### config.mk
export PLATFORM = ihp-sg13g2
export DESIGN_NAME = regfile_dump_reader
export DESIGN_NICKNAME = d
export VERILOG_FILES = /design/src/rtl/regfile_dump_reader.sv
export SDC_FILE = /design/constraint.sdc
export NUM_CORES = 1
export LEC_CHECK = 0
export BUFFER_PORTS_ARGS = -buffer_cell sg13g2_buf_2
export CAP_MARGIN = 5
export CORE_MARGIN = 17
export CORE_UTILIZATION = 51
export DETAILED_ROUTE_END_ITERATION = 8
export GPL_ROUTABILITY_DRIVEN = 0
export GPL_TIMING_DRIVEN = 0
export PLACE_DENSITY_LB_ADDON = 0.08
export SLEW_MARGIN = 5
export SYNTH_ARGS = -nofsm -noshare
export SYNTH_HDL_FRONTEND = slang
export SYNTH_SLANG_ARGS = --single-unit
export TNS_END_PERCENT = 5
### constraint.sdc
create_clock -name clk -period 1.3 [get_ports clk]
set_input_delay 0.26 -clock clk [delete_from_list [all_inputs] [get_ports clk]]
set_output_delay 0.26 -clock clk [all_outputs]
set_load 0.005 [all_outputs]
### src/rtl/regfile_dump_reader.sv
// regfile_dump_reader
// Walks register-file addresses 0..NUM_REGS-1 through a shared read port and
// streams each word out on a valid/ready interface, tagged with its address
// and a last flag.
// Ports:
//   clk, rst               clock and synchronous active-high reset
//   start, abort           begin a dump (IDLE only) / cancel from any state
//   rf_req, rf_gnt         read-port request and grant
//   rf_raddr, rf_rdata     read address out, combinational read data in
//   out_valid, out_ready   output stream handshake
//   out_data, out_addr     captured word and its address
//   out_last               marks the word for address NUM_REGS-1
//   busy, done             activity flag, one-cycle end-of-dump pulse
module regfile_dump_reader #(
    parameter int unsigned NUM_REGS   = 32,
    parameter int unsigned ADDR_WIDTH = 5,
    parameter int unsigned DATA_WIDTH = 32
) (
    input  logic                  clk,
    input  logic                  rst,
    input  logic                  start,
    input  logic                  abort,
    output logic                  rf_req,
    input  logic                  rf_gnt,
    output logic [ADDR_WIDTH-1:0] rf_raddr,
    input  logic [DATA_WIDTH-1:0] rf_rdata,
    output logic                  out_valid,
    input  logic                  out_ready,
    output logic [DATA_WIDTH-1:0] out_data,
    output logic [ADDR_WIDTH-1:0] out_addr,
    output logic                  out_last,
    output logic                  busy,
    output logic                  done
);

    localparam logic [ADDR_WIDTH-1:0] LAST_ADDR = ADDR_WIDTH'(NUM_REGS - 1);

    typedef enum logic [1:0] {
        S_IDLE = 2'd0,
        S_READ = 2'd1,
        S_HOLD = 2'd2,
        S_DONE = 2'd3
    } state_e;

    state_e                  state_q,     state_d;
    logic [ADDR_WIDTH-1:0]   addr_q,      addr_d;
    logic                    rf_req_q,    rf_req_d;
    logic [ADDR_WIDTH-1:0]   rf_raddr_q,  rf_raddr_d;
    logic                    out_valid_q, out_valid_d;
    logic [DATA_WIDTH-1:0]   out_data_q,  out_data_d;
    logic [ADDR_WIDTH-1:0]   out_addr_q,  out_addr_d;
    logic                    out_last_q,  out_last_d;
    logic                    busy_q,      busy_d;
    logic                    done_q,      done_d;

    // Next-state and next-output logic
    always_comb begin
        state_d     = state_q;
        addr_d      = addr_q;
        out_valid_d = out_valid_q;
        out_data_d  = out_data_q;
        out_addr_d  = out_addr_q;
        out_last_d  = out_last_q;

        case (state_q)
            S_IDLE: begin
                if (start) begin
                    state_d = S_READ;
                    addr_d  = '0;
                end
            end
            S_READ: begin
                if (rf_gnt) begin
                    out_data_d  = rf_rdata;
                    out_addr_d  = addr_q;
                    out_last_d  = (addr_q == LAST_ADDR);
                    out_valid_d = 1'b1;
                    state_d     = S_HOLD;
                end
            end
            S_HOLD: begin
                if (out_valid_q && out_ready) begin
                    out_valid_d = 1'b0;
                    if (out_last_q) begin
                        state_d = S_DONE;
                    end else begin
                        addr_d  = addr_q + ADDR_WIDTH'(1);
                        state_d = S_READ;
                    end
                end
            end
            S_DONE: begin
                state_d = S_IDLE;
            end
            default: begin
                state_d = S_IDLE;
            end
        endcase

        // Cancel wins over every other event in the same cycle
        if (abort) begin
            state_d     = S_IDLE;
            addr_d      = '0;
            out_valid_d = 1'b0;
        end

        // Status outputs are registered copies of what the next state implies
        rf_req_d   = (state_d == S_READ);
        rf_raddr_d = rf_req_d ? addr_d : '0;
        busy_d     = (state_d != S_IDLE);
        done_d     = (state_d == S_DONE);
    end

    // State and output registers
    always_ff @(posedge clk) begin
        if (rst) begin
            state_q     <= S_IDLE;
            addr_q      <= '0;
            rf_req_q    <= 1'b0;
            rf_raddr_q  <= '0;
            out_valid_q <= 1'b0;
            out_data_q  <= '0;
            out_addr_q  <= '0;
            out_last_q  <= 1'b0;
            busy_q      <= 1'b0;
            done_q      <= 1'b0;
        end else begin
            state_q     <= state_d;
            addr_q      <= addr_d;
            rf_req_q    <= rf_req_d;
            rf_raddr_q  <= rf_raddr_d;
            out_valid_q <= out_valid_d;
            out_data_q  <= out_data_d;
            out_addr_q  <= out_addr_d;
            out_last_q  <= out_last_d;
            busy_q      <= busy_d;
            done_q      <= done_d;
        end
    end

    assign rf_req    = rf_req_q;
    assign rf_raddr  = rf_raddr_q;
    assign out_valid = out_valid_q;
    assign out_data  = out_data_q;
    assign out_addr  = out_addr_q;
    assign out_last  = out_last_q;
    assign busy      = busy_q;
    assign done      = done_q;

endmodule

# ---- After elaboration in Yosys (flattened, before gate mapping)
# Index checks and enable logic that the tools add are counted.
dict set report totals {
  register_bits 54
  word_cells 42
  output_inout_bits 47
  in_bits 38
}
dict set report op_classes {
  eq_ne 8
  n_bitwise 1
  mux 14
  add_sub_neg 1
  n_reduce_logical 8
}
# operator n
set op_table {}
lappend op_table {{$mux W5} 4}
lappend op_table {{$mux W2} 5}
lappend op_table {{$pmux W5 S2} 1}
lappend op_table {{$pmux W2 S4} 1}
lappend op_table {{$eq A2 B2 Y1 const B} 3}
lappend op_table {{$add A5 B1 Y5 const B} 1}
lappend op_table {{$eq A5 B5 Y1 const B} 1}
lappend op_table {{$eq A2 B1 Y1 const B} 2}
lappend op_table {{$ne A2 B2 Y1 const B} 2}
lappend op_table {{$reduce_bool A2 Y1} 2}
lappend op_table {{$reduce_or A2 Y1} 2}
lappend op_table {{$reduce_and A3 Y1} 1}
lappend op_table {{$logic_not A2 Y1} 1}
lappend op_table {{$mux W1} 2}
lappend op_table {{$pmux W1 S2} 1}
lappend op_table {{$reduce_and A2 Y1} 1}
lappend op_table {{$logic_and A1 B1 Y1} 1}
lappend op_table {{$not A1 Y1} 1}

# ---- Longest topological paths before layout
# Gate-level depths: netlist of the first run.
dict set report logic_depth {
  word_depth 7
  ltp_mapped 7
  depth_no_buf 4
}

# ---- Worst setup path before layout of the first run
# Ideal clock, no wire load.
dict set report synth_timing {
  kind {input to register}
  start {in out_ready}
  end {reg rf_raddr_q[1] (netlist: rf_raddr[1])}
  arrival_ps 889
  stages 5
  setup_slack_ps 281
  path_buffers 1
  cell_sequence {nand3b_1 buf_4 a22oi_1 nand4_1 nor3_2}
}
dict set report synth_between {
  elab_chain_cells 7
  elab_cells_between_ends 10
}
# item line_no
set synth_rtl {}
lappend synth_rtl {{start, declared} 28} ;# input logic out_ready,
lappend synth_rtl {{$logic_and A1 B1 Y1 (*)} 82} ;# if (out_valid_q && out_ready) begin
lappend synth_rtl {{$mux W2} 82}
lappend synth_rtl {{$pmux W2 S4} 65} ;# case (state_q)
lappend synth_rtl {{$mux W2} 101} ;# if (abort) begin
lappend synth_rtl {{$eq A2 B1 Y1} 108} ;# rf_req_d = (state_d == S_READ);
lappend synth_rtl {{$not A1 Y1 (no source line)} --}
lappend synth_rtl {{$reduce_or A2 Y1 (no source line)} --}
lappend synth_rtl {{end signal, assigned} 131} ;# rf_raddr_q <= rf_raddr_d;
lappend synth_rtl {{end, declared} 48} ;# logic [ADDR_WIDTH-1:0] rf_raddr_q, rf_raddr_d;
# Mark *: on every way between the ends. The rest lies on a longest branch, timed or not.
# A chain may end at the register's enable or synchronous reset.

# ---- Worst setup path in the final report of the first run
dict set report layout_timing {
  start {reg state_q[1]}
  end {reg out_data_q[0] (netlist: out_data[0])}
}
dict set report layout_between {
  elab_chain_cells 2
}
# item line_no
set layout_rtl {}
lappend layout_rtl {{start, declared} 45} ;# state_e state_q, state_d;
lappend layout_rtl {{start signal, assigned} 128} ;# state_q <= state_d;
lappend layout_rtl {{$eq A2 B1 Y1} 65}
lappend layout_rtl {{$reduce_and A2 Y1 (no source line)} --}
lappend layout_rtl {{end signal, assigned} 133} ;# out_data_q <= out_data_d;
lappend layout_rtl {{end, declared} 50} ;# logic [DATA_WIDTH-1:0] out_data_q, out_data_d;
# Every way passes these cells.

==> results_dict.tcl, run 1 <==
set metrics [dict create \
    drc 0 \
    cts_buffer_depth 2 \
    fin_nets 447 \
    antenna_found_initial 0 \
    synth_area_sq_um 4296 \
    grt_pass1_wl_um 12960 \
    pin_count 85 \
    port-buffer-count 83 \
    slew_headroom_pct 91.72 \
    vias 2019 \
    drtPass1Iterations 4 \
    netlist_instances 247 \
    setup_viol 0 \
    fin_skew_ns 0.004123 \
    worstSkewPairLatency_ns 0.23 \
    rows 23 \
    dp_hpwl_um 6838 \
    fin_ws_ns 0.09762 \
    critPathKind "register to register" \
    areaGrowthSynthToFinish_pct 32.77 \
    drv_fanout 0 \
    die_h_um 125.8 \
    synthTopCellsByArea "dfrbpq_1 (62%), nand2_1 (13%), a21oi_1 (8.4%)" \
    grt_usage_pct 7.340 \
    cts_buffers 9 \
    cts_root_buf "buf_4" \
    taps 0 \
    cp.arrival_ns 1.31 \
    final_area_sq_um 5704 \
    peakVddDrop_uv 4154 \
    wire_per_inst_um 20.37 \
    hold_class "primary input to register" \
    drive_above_1_share_pct 27.14 \
    min_period_ns 1.202 \
    path_cells "buf_8 -> buf_1 -> nand3b_1 -> buf_1 -> buf_1 -> buf_2 -> nand2_1 -> a21oi_1" \
    core_area_sq_um 7929 \
    cts_hold_buf 0 \
    ys_warn_count 1 \
    dieArea_sq_um 15820 \
    slowest_delay_ns 0.21 \
    hold_viol_final 0 \
    yosys-top-cells-count "nand2_1 (77), dfrbpq_1 (54), a21oi_1 (40)" \
    die_x_um 125.8 \
    ys_types 26 \
    yosysTopAreaCell "dfrbpq_1" \
    clock-sinks 54 \
    instances_no_fill 409 \
    ys.flop_type "dfrbpq_1" \
    path_max_fanout 8 \
    run_status "finished, final reports clean" \
    ys_ff_latch 54 \
    synth_most_common_cell "nand2_1" \
    slew_violations 0 \
    worst_ep_required_time_ns 1.40 \
    dp.cells 397 \
    synthDominantCellAreaShare_pct 61.57 \
    worstSetupStartpointType "register" \
    via_per_inst 4.936 \
    pre_cts_ws_ns -0.007535 \
    grt_max_degree 9 \
    cp-end-kind "register" \
    gr-total-overflow 0 \
    power_density_nw_per_um2 532.8 \
    max_freq_mhz 831.7 \
    nFillCells 377 \
    fin_crit_sh_pct 92.49 \
    path_buf_inv 5 \
    placed_area_sq_um 5536 \
    htree_levels 3 \
    ant_nets 0 \
    avgSynthCellArea_sq_um 17.39 \
    clk_pin_slew_ns 0.05 \
    cap_violations 0 \
    p_leak_uw 0.1660 \
    antenna_cells 0 \
    drt_iter0_markers 76 \
    worstMarginPinSlew_ns 0.2077 \
    grt_pass1_vias 2114 \
    rsz0062_at_grt "false" \
    cp_common_cell "buf_1" \
    start_util_pct 54.19 \
    ys_seq_area_share_pct 61.57 \
    cts_tree "built" \
    cp_slowest_cell "dfrbpq_1" \
    routed_wirelength_um 8330 \
    cpLargestDelayFamily "buffers and inverters" \
]
-- cells by family after synthesis --
family	count (synthesis)	share of synthesized area, %
and+or+nand+nor	118	22.34
DFF	54	61.57
AOI/OAI and AO/OA	50	10.68
buffers and inverters	22	4.434
xor gates and xnor gates	1	0.3378
muxes	1	0.4645
other	1	0.1689
-- layout by cell type, fill, tap and decap left out, types with 2 or more instances in the layout --
| cell | netlist | layout |
|---|---|---|
| or4_1 | 2 | 2 |
| nand2b_1 | 3 | 3 |
| o21ai_1 | 7 | 7 |
| inv_1 | 5 | 7 |
| nand4_1 | 3 | 3 |
| nand2_1 | 77 | 77 |
| nor3_1 | 2 | 2 |
| nor2_1 | 9 | 9 |
| tiehi | 1 | 54 |
| nand3b_1 | 3 | 3 |
| nor2b_1 | 3 | 3 |
| or3_1 | 2 | 2 |
| a22oi_1 | 3 | 3 |
| buf_2 | 5 | 95 |
| or2_1 | 3 | 3 |
| and2_1 | 5 | 5 |
| nand3_1 | 4 | 4 |
| dfrbpq_1 | 54 | 54 |
| buf_4 | 2 | 12 |
| a21oi_1 | 40 | 40 |
| buf_1 | 9 | 16 |
-- metal layers --
metal	wire (um)	vias up	track usage [%]
Metal1	-	1123	-
Metal2	4555	870	18.80
Metal3	3648	26	11.46
Metal4	126	0	0
Metal5	0	-	0
-- layout make-up --
| cell class | count | area, sq um | share of cell area [%] |
|---|---|---|---|
| flip-flops and latches | 54 | 2645 | 46.37 |
| multi-input cells | 170 | 1453 | 25.48 |
| repair buffers | 98 | 881.8 | 15.46 |
| tie cells | 54 | 391.9 | 6.870 |
| plain buffers | 17 | 163.3 | 2.863 |
| clock buffers | 9 | 130.6 | 2.290 |
| inverters | 5 | 27.22 | 0.4771 |
| clock inverters | 2 | 10.89 | 0.1908 |
-- what timing repair did --
action,in CTS,in global routing
pin swaps,1,0
gates resized for setup,1,6
setup buffers,0,1
endpoints found under the setup margin,5,31
-- worst register-to-register path, delay by kind of cell, from the launching register on --
family          cells  stage delay, ns
compound gates      1            0.08
buf+inv             5            0.59
flops               1            0.21
simple gates        2            0.19
-- metrics by stage --
stage	TNS (ns)	power [uW]	hold WS (ns)	utilization, %
2_1_floorplan	0	2386	0.2853	-
3_3_place_gp	0	2459	0.2851	68.54
3_5_place_dp	-0.01526	2470	0.2886	69.82
4_1_cts	0	3053	0.1825	71.62
5_1_grt	0	3131	0.1706	71.95
6_report	0	3039	0.1940	71.95
-- report_power, final --
group / total [uW] / internal, uW / switching (uW)
Clock: 597 / 260 / 337
Combinational: 161 / 71.9 / 89.2
Sequential: 2280 / 2270 / 7.61
-- worst paths after layout --
kind / endpoint / depth (start not counted) / from / slack [ns]
worst max-delay path: out_data[0]$_SDFFE_PP0P_ / 8 / state_q[1]$_SDFF_PP0_ / 0.1
worst min-delay path: out_data[21]$_SDFFE_PP0P_ / 3 / rf_rdata[21] / 0.19
worst max register to register: out_data[0]$_SDFFE_PP0P_ / 8 / state_q[1]$_SDFF_PP0_ / 0.1
worst min register to register: out_addr[1]$_SDFFE_PP0P_ / 2 / out_addr[1]$_SDFFE_PP0P_ / 0.30
-- registers in the layout (all words and copies together), names as in the netlist --
register	flops
out_data	32
done	1
busy	1
out_valid	1
out_addr	5
state_q	2
rf_raddr	5
rf_req	1
addr_q	5
out_last	1
No activity file was read; power rests on OpenSTA's default activity.
==> inputs of run 2 (changes only) <==
CORE_UTILIZATION = 40   (was 51)
==> results_dict.tcl, run 2 (synthesized netlist as in run 1, its figures left out) <==
set metrics [dict create \
    die_h_um 137.6 \
    start_util_pct 42.36 \
    peakVddDrop_uv 8615 \
    min_period_ns 1.184 \
    core_area_sq_um 10140 \
    cts_buffers 9 \
    whs_path_depth 3 \
    run_status "finished, final reports clean" \
    drtPass1Iterations 4 \
    dp_hpwl_um 7065 \
    fin_crit_sh_pct 91.06 \
    vias 1990 \
    swShare_pct 14.73 \
    fin_skew_ns 0.005838 \
    power_density_nw_per_um2 535.8 \
    holdPathEnd "out_data[16]$_SDFFE_PP0P_" \
    p_leak_uw 0.2977 \
    drc 0 \
    grt_pass1_wl_um 13720 \
    rows 26 \
    instances_no_fill 409 \
    antenna_cells 0 \
    path_cells "buf_4 -> buf_1 -> nand3b_1 -> buf_1 -> buf_1 -> buf_2 -> nand2_1 -> a21oi_1" \
    ant_nets 0 \
    hold_viol_final 0 \
    worst_ep_required_time_ns 1.41 \
    port-buffer-count 83 \
    p_int_uw 2604 \
    cts_hold_buf 0 \
    worstRegToRegCells 8 \
    dieArea_sq_um 18940 \
    regToRegEndpoint "out_data[4]$_SDFFE_PP0P_" \
    max_freq_mhz 844.7 \
    layout_common_cells "buf_2 (93), nand2_1 (77), dfrbpq_1 (54), tiehi (54), a21oi_1 (40)" \
    clock-sinks 54 \
    rsz0062_at_grt "false" \
    p_comb_share_pct 5.3 \
    min_from "rf_rdata[16]" \
    cp.arrival_ns 1.29 \
    gr-total-overflow 0 \
    layout_commonest_cell "buf_2" \
    path_max_fanout 8 \
    grt_max_degree 9 \
    antenna_found_initial 0 \
    cts_root_buf "buf_4" \
    areaGrowthSynthToFinish_pct 32.69 \
    htree_levels 3 \
    grt_pass1_vias 2142 \
    drt_iter0_markers 97 \
    r2r_slack_ns 0.12 \
    drive_above_1_share_pct 26.65 \
    cp_slowest_cell "dfrbpq_1" \
    worstMarginPinSlew_ns 0.1930 \
    taps 0 \
    reg2reg_from "state_q[0]$_SDFF_PP0_" \
    worstSkewPairLatency_ns 0.23 \
    via_per_inst 4.866 \
    hold_class "primary input to register" \
    setup_viol 0 \
    routed_wirelength_um 8732 \
    cts_tree "built" \
    clk_pin_slew_ns 0.05 \
    p_clk_share_pct 20.1 \
    wire_per_inst_um 21.35 \
    tns_ns 0 \
    grt_usage_pct 6.485 \
    dp.cells 397 \
    die_x_um 137.6 \
    power_switching_uw 449.9 \
    slowest_delay_ns 0.19 \
    largest_reg_flops 32 \
    worstSetupStartpointType "register" \
    drv_fanout 0 \
    cp_common_cell "buf_1" \
    power_frac_seq_pct 74.7 \
    slew_headroom_pct 92.30 \
    critPathKind "register to register" \
    cap_violations 0 \
    slew_violations 0 \
    pin_count 85 \
    cts_buffer_depth 2 \
    cp-end-kind "register" \
    fin_nets 447 \
]
[run 2: critical path: cells and delay by family (launching register included)]
kind / cells / cell delay (ns)
simple gates: 2 / 0.18
compound gates: 1 / 0.06
buf+inv: 5 / 0.62
flops: 1 / 0.19
[run 2: per-stage QoR]
stage          total power (uW)  instance area (sq um)  util, %  worst slack [ns]  hold slack (ns)
2_1_floorplan              2386                   4681        -            0.2812           0.2853
3_3_place_gp               2462                   5434    53.58         -0.005496           0.2854
3_5_place_dp               2472                   5536    54.58          -0.01786           0.2861
4_1_cts                    3079                   5681    56.01           0.01400           0.1771
5_1_grt                    3163                   5701    56.21          0.003844           0.1606
6_report                   3054                   5701    56.21            0.1162           0.1918
[run 2: worst max-delay path by stage]
stage	to	cells past startpoint	from	slack (ns)
6_report	out_data[4]$_SDFFE_PP0P_	8	state_q[0]$_SDFF_PP0_	0.12
5_1_grt	out_data[9]$_SDFFE_PP0P_	8	state_q[1]$_SDFF_PP0_	0.004
4_1_cts	rf_raddr[1]$_SDFF_PP0_	6	state_q[0]$_SDFF_PP0_	0.01
3_5_place_dp	rf_raddr[1]$_SDFF_PP0_	6	out_ready	-0.02
3_3_place_gp	rf_raddr[1]$_SDFF_PP0_	6	out_ready	-0.005
2_1_floorplan	rf_raddr[1]$_SDFF_PP0_	5	out_ready	0.28
[run 2: area by class of cell]
cell class | count | area, sq um
buffer | 17 | 163.3
fill | 591 | 4442
clock buffer | 9 | 130.6
sequential | 54 | 2645
inverter | 5 | 27.22
tie | 54 | 391.9
timing repair buffer | 98 | 878.2
clock inverter | 2 | 10.89
multi-input combinational | 170 | 1453
[run 2: layer usage]
| layer | share of wire (%) | track usage (%) | routed length [um] |
|---|---|---|---|
| Metal5 | 0 | 0 | 0 |
| Metal4 | 0.18 | 0 | 16 |
| Metal3 | 44 | 10.20 | 3840 |
| Metal2 | 56 | 16.54 | 4875 |
[run 2: power groups by stage]
stage               Combinational [uW]  Sequential, uW  Clock (uW)
floorplan                         72.9            2310           0
global placement                   149            2310           0
detailed placement                 158            2310           0
CTS                                159            2280         642
global route                       182            2280         705
finish                             161            2280         613
[run 2: what timing repair did]
item,in CTS,in global routing
setup endpoints to repair,10,22
gates resized for setup,2,3
setup buffers,0,1
pin swaps,2,1
==> inputs of run 3 (changes only) <==
BUFFER_PORTS_ARGS = unset   (was -buffer_cell sg13g2_buf_2)
DONT_BUFFER_PORTS = 1   (was unset)
clock period = 1.1 ns   (was 1.3 ns; I/O delays follow)
==> results_dict.tcl, run 3 (synthesized netlist as in run 1, its figures left out) <==
set metrics [dict create \
    run_status "finished, final reports clean" \
    p_int_uw 3045 \
    setup_viol 0 \
    die_h_um 137.6 \
    htree_levels 3 \
    cap_violations 0 \
    power_density_nw_per_um2 699.1 \
    rows 26 \
    power_switching_uw 503.6 \
    swShare_pct 14.19 \
    worstSetupStartpointType "register" \
    fin_crit_sh_pct 92.60 \
    max_freq_mhz 981.8 \
    layout_commonest_cell "nand2_1" \
    grt_usage_pct 6.032 \
    drive_above_1_share_pct 11.96 \
    taps 0 \
    min_period_ns 1.019 \
    worstMarginPinSlew_ns 0.2017 \
    grt_max_degree 9 \
    slew_headroom_pct 91.96 \
    start_util_pct 42.36 \
    cp.arrival_ns 1.12 \
    clk_pin_slew_ns 0.05 \
    hold_class "primary input to register" \
    fin_total_pwr_uw 3549 \
    drtPass1Iterations 3 \
    wl_metal2_um 4521 \
    pre_cts_ws_ns -0.1874 \
    cts_buffers 9 \
    cp-end-kind "register" \
    port-buffer-count 0 \
    rsz0062_at_grt "true" \
    fin_ws_ns 0.08145 \
    slew_violations 0 \
    worstSkewPairLatency_ns 0.24 \
    cts_root_buf "buf_4" \
    peakVddDrop_uv 6782 \
    drc 0 \
    grt_pass1_vias 1845 \
    fin_nets 364 \
    hold_viol_final 0 \
    antenna_found_initial 0 \
    pin_count 85 \
    wire_per_inst_um 25.22 \
    dieArea_sq_um 18940 \
    p_clk_share_pct 20.1 \
    gr-total-overflow 0 \
    wl_metal4_um 0 \
    fin_skew_ns 0.005251 \
    p_comb_share_pct 3.8 \
    vias 1677 \
    instances_no_fill 326 \
    power_frac_seq_pct 76.1 \
    wl_metal3_um 3700 \
    critPathKind "register to register" \
    nFillCells 588 \
    clock-sinks 54 \
    worst_ep_required_time_ns 1.21 \
    dp.cells 314 \
    die_x_um 137.6 \
    path_max_fanout 8 \
    layout_common_cells "nand2_1 (77), tiehi (54), dfrbpq_1 (53)" \
    drt_iter0_markers 44 \
    tns_ns 0 \
    cts_tree "built" \
    cts_hold_buf 0 \
    largest_reg_flops 32 \
    dp_hpwl_um 6654 \
    cts_buffer_depth 2 \
    multiInputGateArea_sq_um 1464 \
    routed_wirelength_um 8222 \
    p_leak_uw 0.3356 \
    seq_area_sq_um 2647 \
    grt_pass1_wl_um 12480 \
    core_area_sq_um 10140 \
    ant_nets 0 \
    via_per_inst 5.144 \
    drv_fanout 0 \
    antenna_cells 0 \
    areaGrowthSynthToFinish_pct 18.16 \
]
run 3: power groups by stage:
| stage | Clock, uW | Sequential [uW] | Combinational, uW |
|---|---|---|---|
| floorplan | 0 | 2730 | 86.1 |
| CTS | 752 | 2700 | 128 |
| global route | 818 | 2700 | 156 |
| detailed placement | 0 | 2740 | 117 |
| global placement | 0 | 2740 | 109 |
| finish | 712 | 2700 | 135 |
run 3: worst max-delay path, cell delays in order, from the launching register on:
cell and delay, ns:
dfrbpq_2 0.21, buf_8 0.08, buf_4 0.10, nand3b_1 0.08
buf_4 0.10, buf_2 0.09, buf_8 0.08, nand2_1 0.05
a21oi_1 0.08
run 3: cell type report:
| cell class | count | area share, % |
|---|---|---|
| Multi-Input combinational cell | 170 | 28.84 |
| Timing Repair Buffer | 17 | 4.646 |
| Inverter | 5 | 0.5361 |
| Tie cell | 54 | 7.720 |
| Sequential cell | 54 | 52.14 |
| Clock inverter | 2 | 0.2144 |
| Clock buffer | 9 | 2.573 |
| Buffer | 15 | 3.324 |
run 3: worst paths after layout:
| check | start | to | slack [ns] | depth (start not counted) |
|---|---|---|---|---|
| worst min register to register | out_addr[1]$_SDFFE_PP0P_ | out_addr[1]$_SDFFE_PP0P_ | 0.31 | 2 |
| worst max-delay path | state_q[1]$_SDFF_PP0_ | out_data[8]$_SDFFE_PP0P_ | 0.08 | 8 |
| worst min-delay path | rf_rdata[28] | out_data[28]$_SDFFE_PP0P_ | 0.08 | 2 |
| worst max register to register | state_q[1]$_SDFF_PP0_ | out_data[8]$_SDFFE_PP0P_ | 0.08 | 8 |
run 3: repair_timing:
item	CTS	global route
setup endpoints to repair	43	44
setup buffers	3	0
pin swaps	2	0
resized for setup	19	12
endpoints found under the hold margin	0	0
run 3: per-stage QoR:
stage | area, sq um | utilization (%) | hold WS [ns]
after floorplan | 4681 | - | 0.2853
after global placement | 4681 | 46.15 | 0.3040
after detailed placement | 4783 | 47.16 | 0.3086
after CTS | 5022 | 49.52 | 0.07395
after global routing | 5077 | 50.05 | 0.06504
final | 5077 | 50.05 | 0.08407
run 3: routing by layer:
| metal | vias to the layer above | part of all wire [%] | global-route usage [%] |
|---|---|---|---|
| Metal4 | 0 | 0 | 0 |
| Metal5 | - | 0 | 0 |
| Metal3 | 0 | 45 | 9.832 |
| Metal2 | 720 | 55 | 14.92 |
| Metal1 | 957 | - | - |
